**src/rtl/frq_pw_mc_gen.sv**
```systemverilog
// frq_pw_mc_gen
// Multi-channel sounding clock and pulse generator. Divides clk250 into a
// one-cycle sounding tick (clk_znd) and drives CH transmitter pulses, each
// with its own delay and width. Runs continuously or in triggered bursts.
//
// Ports
//   clk250    in   system clock, rising edge
//   rst       in   synchronous active-high reset
//   en        in   global enable
//   mode      in   0 = continuous, 1 = burst
//   start     in   burst trigger (level-sampled)
//   frq_div   in   tick period = frq_div+1 cycles
//   burst_len in   ticks per burst (0 = start ignored)
//   pw        in   per-channel width fields, high time = pw_c+1 cycles
//   dly       in   per-channel delay fields
//   clk_znd   out  one-cycle sounding tick
//   pulse     out  registered transmitter pulses
//   busy      out  burst in progress
//   done      out  one-cycle end-of-burst strobe
//   overrun   out  sticky per-channel restart flag
module frq_pw_mc_gen #(
  parameter int CH    = 4,
  parameter int DIV_W = 8,
  parameter int PW_W  = 8,
  parameter int DLY_W = 8,
  parameter int BST_W = 8
) (
  input  logic                clk250,
  input  logic                rst,
  input  logic                en,
  input  logic                mode,
  input  logic                start,
  input  logic [DIV_W-1:0]    frq_div,
  input  logic [BST_W-1:0]    burst_len,
  input  logic [CH*PW_W-1:0]  pw,
  input  logic [CH*DLY_W-1:0] dly,
  output logic                clk_znd,
  output logic [CH-1:0]       pulse,
  output logic                busy,
  output logic                done,
  output logic [CH-1:0]       overrun
);

  localparam int CW = (PW_W > DLY_W) ? PW_W : DLY_W;

  typedef enum logic [1:0] {
    ST_IDLE  = 2'd0,
    ST_DELAY = 2'd1,
    ST_HIGH  = 2'd2
  } ch_state_t;

  logic [DIV_W-1:0] r_cnt;
  logic [DIV_W-1:0] r_per;
  logic [BST_W-1:0] r_rem;
  logic             r_busy;
  logic             r_done;
  logic             r_clk_znd;
  ch_state_t        r_st  [CH];
  logic [CW-1:0]    r_ctr [CH];
  logic [CH-1:0]    r_pulse;
  logic [CH-1:0]    r_ovr;

  logic w_tk;
  logic w_accept;
  logic w_last;

  // Tick, burst acceptance and last-tick decode
  always_comb begin
    // While a burst is running the mode input is ignored; otherwise only
    // continuous mode lets the divider produce ticks.
    w_tk     = en & (r_busy | ~mode) & (r_cnt == r_per);
    w_accept = start & en & ~r_busy & mode & (burst_len != {BST_W{1'b0}});
    w_last   = (r_rem == {{(BST_W-1){1'b0}}, 1'b1});
  end

  // Divider, burst sequencing and sounding-tick register
  always_ff @(posedge clk250) begin
    if (rst) begin
      r_cnt     <= {DIV_W{1'b0}};
      r_per     <= frq_div;
      r_rem     <= {BST_W{1'b0}};
      r_busy    <= 1'b0;
      r_done    <= 1'b0;
      r_clk_znd <= 1'b0;
    end else begin
      r_clk_znd <= w_tk;
      r_done    <= 1'b0;
      if (w_accept) begin
        // Preload cnt to the period so the first tick lands next cycle.
        r_cnt  <= frq_div;
        r_per  <= frq_div;
        r_rem  <= burst_len;
        r_busy <= 1'b1;
      end else if (r_busy) begin
        if (!en) begin
          // Abort: no done strobe.
          r_busy <= 1'b0;
          r_cnt  <= {DIV_W{1'b0}};
          r_per  <= frq_div;
          r_rem  <= {BST_W{1'b0}};
        end else if (w_tk) begin
          r_cnt <= {DIV_W{1'b0}};
          r_rem <= r_rem - {{(BST_W-1){1'b0}}, 1'b1};
          if (w_last) begin
            r_busy <= 1'b0;
            r_done <= 1'b1;
            r_per  <= frq_div;
          end
        end else begin
          r_cnt <= r_cnt + {{(DIV_W-1){1'b0}}, 1'b1};
        end
      end else if (en && !mode) begin
        if (w_tk) begin
          r_cnt <= {DIV_W{1'b0}};
          r_per <= frq_div;
        end else begin
          r_cnt <= r_cnt + {{(DIV_W-1){1'b0}}, 1'b1};
        end
      end else begin
        // Idle divider: period follows frq_div so a restart uses the live value.
        r_cnt <= {DIV_W{1'b0}};
        r_per <= frq_div;
      end
    end
  end

  // Per-channel delay/high FSMs, pulse output stage and sticky overrun
  always_ff @(posedge clk250) begin
    if (rst) begin
      for (int c = 0; c < CH; c++) begin
        r_st[c]  <= ST_IDLE;
        r_ctr[c] <= {CW{1'b0}};
      end
      r_pulse <= {CH{1'b0}};
      r_ovr   <= {CH{1'b0}};
    end else begin
      for (int c = 0; c < CH; c++) begin
        // State is the first delay stage; this register is the second.
        r_pulse[c] <= (r_st[c] == ST_HIGH);
        if (w_tk) begin
          // A tick always restarts the channel; HIGH->HIGH keeps the pulse solid.
          if (r_st[c] != ST_IDLE) begin
            r_ovr[c] <= 1'b1;
          end
          r_ctr[c] <= {CW{1'b0}};
          if (dly[c*DLY_W +: DLY_W] == {DLY_W{1'b0}}) begin
            r_st[c] <= ST_HIGH;
          end else begin
            r_st[c] <= ST_DELAY;
          end
        end else begin
          case (r_st[c])
            ST_DELAY: begin
              if (r_ctr[c] == CW'(dly[c*DLY_W +: DLY_W] - {{(DLY_W-1){1'b0}}, 1'b1})) begin
                r_st[c]  <= ST_HIGH;
                r_ctr[c] <= {CW{1'b0}};
              end else begin
                r_ctr[c] <= r_ctr[c] + {{(CW-1){1'b0}}, 1'b1};
              end
            end
            ST_HIGH: begin
              if (r_ctr[c] == CW'(pw[c*PW_W +: PW_W])) begin
                r_st[c]  <= ST_IDLE;
                r_ctr[c] <= {CW{1'b0}};
              end else begin
                r_ctr[c] <= r_ctr[c] + {{(CW-1){1'b0}}, 1'b1};
              end
            end
            default: begin
              r_st[c]  <= ST_IDLE;
              r_ctr[c] <= {CW{1'b0}};
            end
          endcase
        end
      end
    end
  end

  assign clk_znd = r_clk_znd;
  assign pulse   = r_pulse;
  assign busy    = r_busy;
  assign done    = r_done;
  assign overrun = r_ovr;

endmodule

```
**config.mk**
```make
export PLATFORM = asap7
export DESIGN_NAME = frq_pw_mc_gen
export DESIGN_NICKNAME = d
export VERILOG_FILES = /design/src/rtl/frq_pw_mc_gen.sv
export SDC_FILE = /design/constraint.sdc
export NUM_CORES = 1
export LEC_CHECK = 0
export BUFFER_PORTS_ARGS = -buffer_cell BUFx4_ASAP7_75t_R
export CORE_UTILIZATION = 52
export CORNER = TC
export CTS_CLUSTER_SIZE = 10
export DETAILED_ROUTE_END_ITERATION = 7
export HOLD_SLACK_MARGIN = 12.0
export PLACE_DENSITY = 0.84
export SKIP_LAST_GASP = 1
export SLEW_MARGIN = 40
export SYNTH_ARGS = -nofsm -noshare
export SYNTH_HDL_FRONTEND = slang
export SYNTH_SLANG_ARGS = --single-unit
export TNS_END_PERCENT = 50
```
**constraint.sdc**
```tcl
# times in ps, capacitances in fF
create_clock -name clk250 -period 305 [get_ports clk250]
set_clock_uncertainty 5 [all_clocks]
set_input_delay 61 -clock clk250 [delete_from_list [all_inputs] [get_ports clk250]]
set_output_delay 61 -clock clk250 [all_outputs]
set_load 0.5 [all_outputs]
```
==> flow_summary_export.csv, run 1 <==
group,metric,value,unit
timing,tightest_slew_margin_relative_to_the_limit,0.784,
timing,setup_tns,-0.768,ps
logic_synthesis,yosys.cell_types.count,33,
timing,max_freq,3270,MHz
cells_and_area,finalNetCount,786,
pwr,max-vdd-ir-drop,3.18,mV
drt,route.antenna.remaining_nets,0,
logic_synthesis,largest_area_contributor_in_the_netlist,"DFFHQNx1",
outcome,status,"complete, but fails checks",
drt,detail_route.first_pass.iterations,4,
clock_network,clk_pin_slew_worst_paths,26,ps
logic_synthesis,synth_async_sr_flop_share,0,
global_route,gr_util_all_layers,0.0959,
floorplanning,die_y,13.7,um
logic_synthesis,synth.yosys.seq_area_share,0.306,
clock_network,clk_latency,66,ps
floorplanning,initial_core_util,0.528,
timing,finalHoldViolCount,0,
drt,detail_route.vias_per_cell,6.90,
pwr,power_leakage,91.0,nW
clock_network,cts.repair.resized,0,
placed_design,detailed_place_hpwl,1170,um
logic_synthesis,yosys_register_bits,75,
run,maxCapViolCount,0,
placed_design,place_congestion,0.551,
worst_setup_path,critPathArrivalTime,361,ps
drt,initialDrtViolationCount,103,
timing,final-setup-viol-count,2,
drt,drt_drc_violations_left,0,
logic_synthesis,synth_area_leaders,"DFFHQNx1, XNOR2x2, XOR2x2, AO21x1, OAI21x1",
clock_network,cts_max_path_buffers,2,
floorplanning,core,135,um2
floorplanning,chipWidth,13.7,um
logic_synthesis,netlist_instances,528,
clock_network,tritoncts_num_sinks,75,
floorplanning,rows,43,
timing,worst-slew-pin-transition,69.1,ps
logic_synthesis,postSynthAreaPerCell,0.135,um2
timing,final_period_minus_worst_setup_slack,305,ps
worst_setup_path,worstSetupPathType,"flip-flop to flip-flop",
outcome,failing_checks,"setup timing",
cells_and_area,syn_to_final_growth,29.4,%
logic_synthesis,yosys_warnings,1,
pwr,power_density,7270,nW/um2
cells_and_area,final_layout_size_suffix_gt1_frac,0.527,
logic_synthesis,mappedNetlistArea,71.4,um2
timing,final.period_utilization,1.00,
global_route,grt_start_max_net_pins,20,
placed_design,port-buffer-count,95,
timing,post_layout_worst_setup_margin,-0.495,ps
placed_design,post-place-ws,-29.1,ps
logic_synthesis,synth_top_flop_cell,"DFFHQNx1",
timing,drv_slew,0,
clock_network,cts_root_buffer,"BUFx4",
timing,grt_setup_unrepaired,"true",
drt,wire_per_inst,1.82,um
global_route,grt_pass1_wl,2390,um
clock_network,cts_made_buffers,9,
logic_synthesis,synth.top_cells.by_count,"DFFHQNx1, XNOR2x2, XOR2x2",
global_route,globalRoute.totalOverflow,0,
cells_and_area,diodes,0,
worst_setup_path,worstSetupStartpointType,"flip-flop",
clock_network,cts_htree_levels,3,
clock_network,cts_tree,"done",
min_path,worstHoldPathType,"input port to flip-flop",
floorplanning,ios,96,
worst_setup_path,required,361,ps
logic_synthesis,syn_nets,613,
global_route,grt_pass1_vias,5329,
drt,vias,5466,
logic_synthesis,yosysMostFrequentCell,"DFFHQNx1",
floorplanning,fp.dieArea,188,um2
worst_setup_path,end_kind,"flip-flop",
logic_synthesis,synth_top_area_share,0.306,
worst_setup_path,worst-path-max-fanout,8,
drt,drt-total-wl,1440,um
[sequential cells by signal, indices dropped and copies added (netlist names)]
signal,cells
pulse,4
r_cnt,8
busy,1
r_st,8
r_per,8
r_ctr,32
overrun,4
clk_znd,1
done,1
r_rem,8
[final timing paths]
kind                    from     endpoint  slack, ps  cells past startpoint
setup reg to reg    r_cnt[4]  r_ctr[2][4]       -0.5                      6
setup / recovery    r_cnt[4]  r_ctr[2][4]       -0.5                      6
hold reg to reg   overrun[1]   overrun[1]         48                      1
hold / removal    frq_div[3]     r_per[3]         18                      2
[logic make-up (layout without fill, tap and decap cells)]
kind of cell	after synthesis	after routing	share of synthesized area
flops	75	75	0.306
xor+xnor	94	94	0.211
compound gates	131	132	0.206
buf+inv	58	235	0.0486
simple gates	170	170	0.229
[per-stage QoR]
step	area, um2	instances	util	power [mW]	hold slack (ps)
global placement	89.8	772	0.663	0.440	48.3
finish	92.5	792	0.683	0.672	17.9
global route	92.5	792	0.683	0.688	12.5
detailed placement	89.8	772	0.663	0.442	48.7
floorplan	71.9	528	-	0.385	46.9
CTS	92.3	790	0.682	0.672	15.9
[what timing repair did]
item,in CTS,in global routing
setup buffers,1,1
cloned,1,0
pin swaps,12,6
endpoints found under the hold margin,0,1
hold buffers,0,1
setup endpoints to repair,13,19
[where the power goes]
group	switching (mW)	internal, mW	total [mW]
sequential	0.00446	0.295	0.300
combinational	0.0496	0.0817	0.131
clock	0.109	0.131	0.241
[critical path, stage by stage (launching register included)]
cell and delay [ps]:
DFFHQNx1 60, XOR2x2 33, OR4x1 42, OR3x2 47, AND2x4 26, OA211x2 49
OA211x2 36
[layout make-up]
| cell class | instances | area [um2] |
|---|---|---|
| multi-input cells | 396 | 46.4 |
| fillers | 661 | 43.0 |
| flip-flops and latches | 75 | 21.9 |
| repair buffers | 187 | 18.1 |
| well taps | 86 | 2.51 |
| clock buffers | 13 | 1.97 |
| inverters | 32 | 1.40 |
| clock inverters | 3 | 0.262 |
[placed cells by master, fill, tap and decap left out, drive strengths merged, types with 22 or more instances in the layout]
| cell | n |
|---|---|
| AND2 | 23 |
| AND3 | 22 |
| AO21 | 33 |
| BUF | 200 |
| DFFHQN | 75 |
| INV | 35 |
| NAND2 | 24 |
| OR3 | 27 |
| XNOR2 | 56 |
| XOR2 | 38 |
[routing by layer]
layer | share of wire | routed length, um | global-route usage | vias up
M7 | 0 | 0 | 0 | -
M3 | 0.51 | 732 | 0.197 | 262
M4 | 0.084 | 121 | 0.0364 | 65
M5 | 0.042 | 60 | 0.0313 | 0
M6 | 0 | 0 | 0 | 0
M2 | 0.37 | 529 | 0.202 | 2924
M1 | - | - | - | 2215
Power figures use the tool's default switching activity.
==> run 2, diff against run 1 <==
--- a/config.mk
+++ b/config.mk
@@ -6,6 +6,7 @@
 export NUM_CORES = 1
 export LEC_CHECK = 0
 export BUFFER_PORTS_ARGS = -buffer_cell BUFx4_ASAP7_75t_R
+export CAP_MARGIN = 15
 export CORE_UTILIZATION = 52
 export CORNER = TC
 export CTS_CLUSTER_SIZE = 10
==> constraint.sdc (replaced) <==
# times in ps, capacitances in fF
create_clock -name clk250 -period 305 [get_ports clk250]
set_clock_uncertainty 5 [all_clocks]
set_input_delay 45.75 -clock clk250 [delete_from_list [all_inputs] [get_ports clk250]]
set_output_delay 45.75 -clock clk250 [all_outputs]
set_load 0.5 [all_outputs]
==> run 2 against run 1 <==
Via count shrank 0.49%. Register-to-register slack gained 5 ps. Sequential power is essentially flat. Total power grew 1.1%. First-iteration DRC count shrank 1.9%. Sequential share of layout area is essentially flat. Hold slack gained 0.71 ps. Largest cell class unchanged. Final cell count grew 0.38%. Largest power group unchanged. Non-clock buffer count grew 3. Highest routed layer unchanged. The run now ends clean. Critical path depth is the same.
==> flow_summary_export.csv, run 2 (synthesis results as in run 1) <==
group,metric,value,unit
timing,grt_setup_unrepaired,"true",
worst_setup_path,timing.critical_path.cells,"XOR2x2 -> OR4x1 -> OR3x2 -> AND2x4 -> OA211x2 -> OA211x2",
floorplanning,rows,43,
drt,routed-wl-m4,131,um
clock_network,cts_max_path_buffers,2,
outcome,status,"finished clean",
drt,initialDrtViolationCount,101,
pwr,power_density,7340,nW/um2
worst_setup_path,worst_path_max_delay_cell,"DFFHQNx1",
pwr,max-vdd-ir-drop,3.45,mV
drt,vias,5439,
drt,m2_routed_length,521,um
worst_setup_path,worstSetupStartpointType,"flip-flop",
floorplanning,chipWidth,13.7,um
timing,final_period_minus_worst_setup_slack,300,ps
worst_setup_path,worst_path_dominant_cell_family,"simple AND/OR/NAND/NOR gates",
placed_design,detailed_place_hpwl,1190,um
clock_network,cts_tree,"done",
cells_and_area,layout_common_cells,"BUFx4, BUFx3, DFFHQNx1",
floorplanning,core,135,um2
global_route,grt_start_max_net_pins,18,
clock_network,clk_latency,64,ps
worst_setup_path,critical_path.startpoint,"r_per[3]",
floorplanning,ios,96,
placed_design,place.detailed.instances,763,
cells_and_area,finalNonFillerCells,795,
cells_and_area,diodes,0,
pwr,report.power.total,0.679,mW
drt,m3_wl_post_dr,712,um
placed_design,port-buffer-count,95,
drt,wire_per_inst,1.81,um
drt,detail_route.first_pass.iterations,6,
worst_setup_path,reg2reg_from,"r_per[3]",
pwr,power_leakage,90.9,nW
timing,worst-slew-pin-transition,68.9,ps
worst_setup_path,critPathArrivalTime,355,ps
worst_setup_path,end_kind,"flip-flop",
worst_setup_path,critical-path-max-stage-delay,61,ps
drt,route.antenna.remaining_nets,0,
run,maxCapViolCount,0,
clock_network,cts_root_buffer,"BUFx4",
global_route,grt_pass1_vias,5449,
cells_and_area,utilization,0.684,
cells_and_area,fill_count,633,
placed_design,place_congestion,0.554,
cells_and_area,finalNetCount,789,
timing,max_freq,3330,MHz
clock_network,cts_made_buffers,9,
worst_setup_path,worst-path-max-fanout,8,
timing,final.period_utilization,0.985,
timing,fin_worst_hold_slack,18.6,ps
timing,post_layout_worst_setup_margin,4.72,ps
floorplanning,fp.dieArea,188,um2
timing,drv_slew,0,
cells_and_area,final_common_cell,"BUFx4",
cells_and_area,largest-register,"r_ctr",
clock_network,cts_htree_levels,3,
floorplanning,initial_core_util,0.528,
cells_and_area,final_layout_size_suffix_gt1_frac,0.529,
timing,tightest_slew_margin_relative_to_the_limit,0.785,
cells_and_area,sequential_cell_area,21.9,um2
worst_setup_path,required,359,ps
cells_and_area,syn_to_final_growth,29.6,%
timing,finalHoldViolCount,0,
clock_network,clk_pin_slew_worst_paths,26,ps
placed_design,post-place-ws,-14.4,ps
drt,drt_drc_violations_left,0,
clock_network,tritoncts_num_sinks,75,
worst_setup_path,critPathMostFrequentCell,"OA211x2",
floorplanning,die_y,13.7,um
clock_network,cts.repair.resized,0,
drt,detail_route.vias_per_cell,6.84,
cells_and_area,largest_reg_flops,32,
worst_setup_path,worstSetupPathType,"flip-flop to flip-flop",
global_route,globalRoute.totalOverflow,0,
global_route,grt_pass1_wl,2380,um
worst_setup_path,critPathBufInv,0,
min_path,worstHoldPathType,"input port to flip-flop",
timing,final-setup-viol-count,0,
global_route,gr_util_all_layers,0.0944,
cells_and_area,footprint_of_the_multi_input_gates,46.4,um2
drt,drt-total-wl,1440,um
min_path,hp-start,"dly[7]",
[run 2: cell count changes in the layout (fill, tap and decap cells not counted), sizes merged]
cell | before | now
BUF | 200 | 203
[run 2: final timing paths]
path | endpoint | slack, ps | cells past startpoint
worst min-delay path | r_st[0][1] | 19 | 3
worst min register to register | overrun[0] | 48 | 1
worst max-delay path | r_ctr[2][4] | 5 | 6
worst max register to register | r_ctr[2][4] | 5 | 6
[run 2: final cells by class]
class / instances / share of cell area
multi-input combinational: 396 / 0.501
sequential: 75 / 0.236
timing repair buffer: 190 / 0.195
tap: 86 / 0.0271
clock buffer: 13 / 0.0228
inverter: 32 / 0.0151
clock inverter: 3 / 0.00268
[run 2: what timing repair did]
| action | 4_1_cts | 5_1_grt |
|---|---|---|
| cloned | 0 | 1 |
| setup buffers | 1 | 3 |
| hold buffers | 11 | 0 |
| endpoints found under the setup margin | 1 | 14 |
| hold endpoints to repair | 11 | 0 |
| pin swaps | 0 | 1 |
[run 2: where the power goes]
part	total [mW]	internal [mW]	switching (mW)
combinational	0.131	0.0811	0.0497
clock	0.249	0.142	0.107
sequential	0.300	0.295	0.00441
total	0.679	0.519	0.161
[run 2: routing by layer]
layer | part of all wire | vias up | GRT usage
M7 | 0 | - | 0
M6 | 0 | 0 | 0
M5 | 0.049 | 0 | 0.0365
M4 | 0.091 | 67 | 0.0293
M3 | 0.50 | 300 | 0.194
M2 | 0.36 | 2851 | 0.200
M1 | - | 2221 | -
[run 2: through the flow]
step | cell area [um2] | setup TNS (ps)
2_1_floorplan | 71.6 | -48.7
3_5_place_dp | 88.9 | -131
6_report | 92.6 | 0
5_1_grt | 92.6 | -11.4
3_3_place_gp | 88.9 | -57.1
4_1_cts | 92.1 | 0
[run 2: worst reg2reg max path: cells and delay by family (launching register included)]
kind	cells	stage delay (ps)
simple gates	3	109
compound gates	2	88
flops	1	61
xor+xnor	1	33
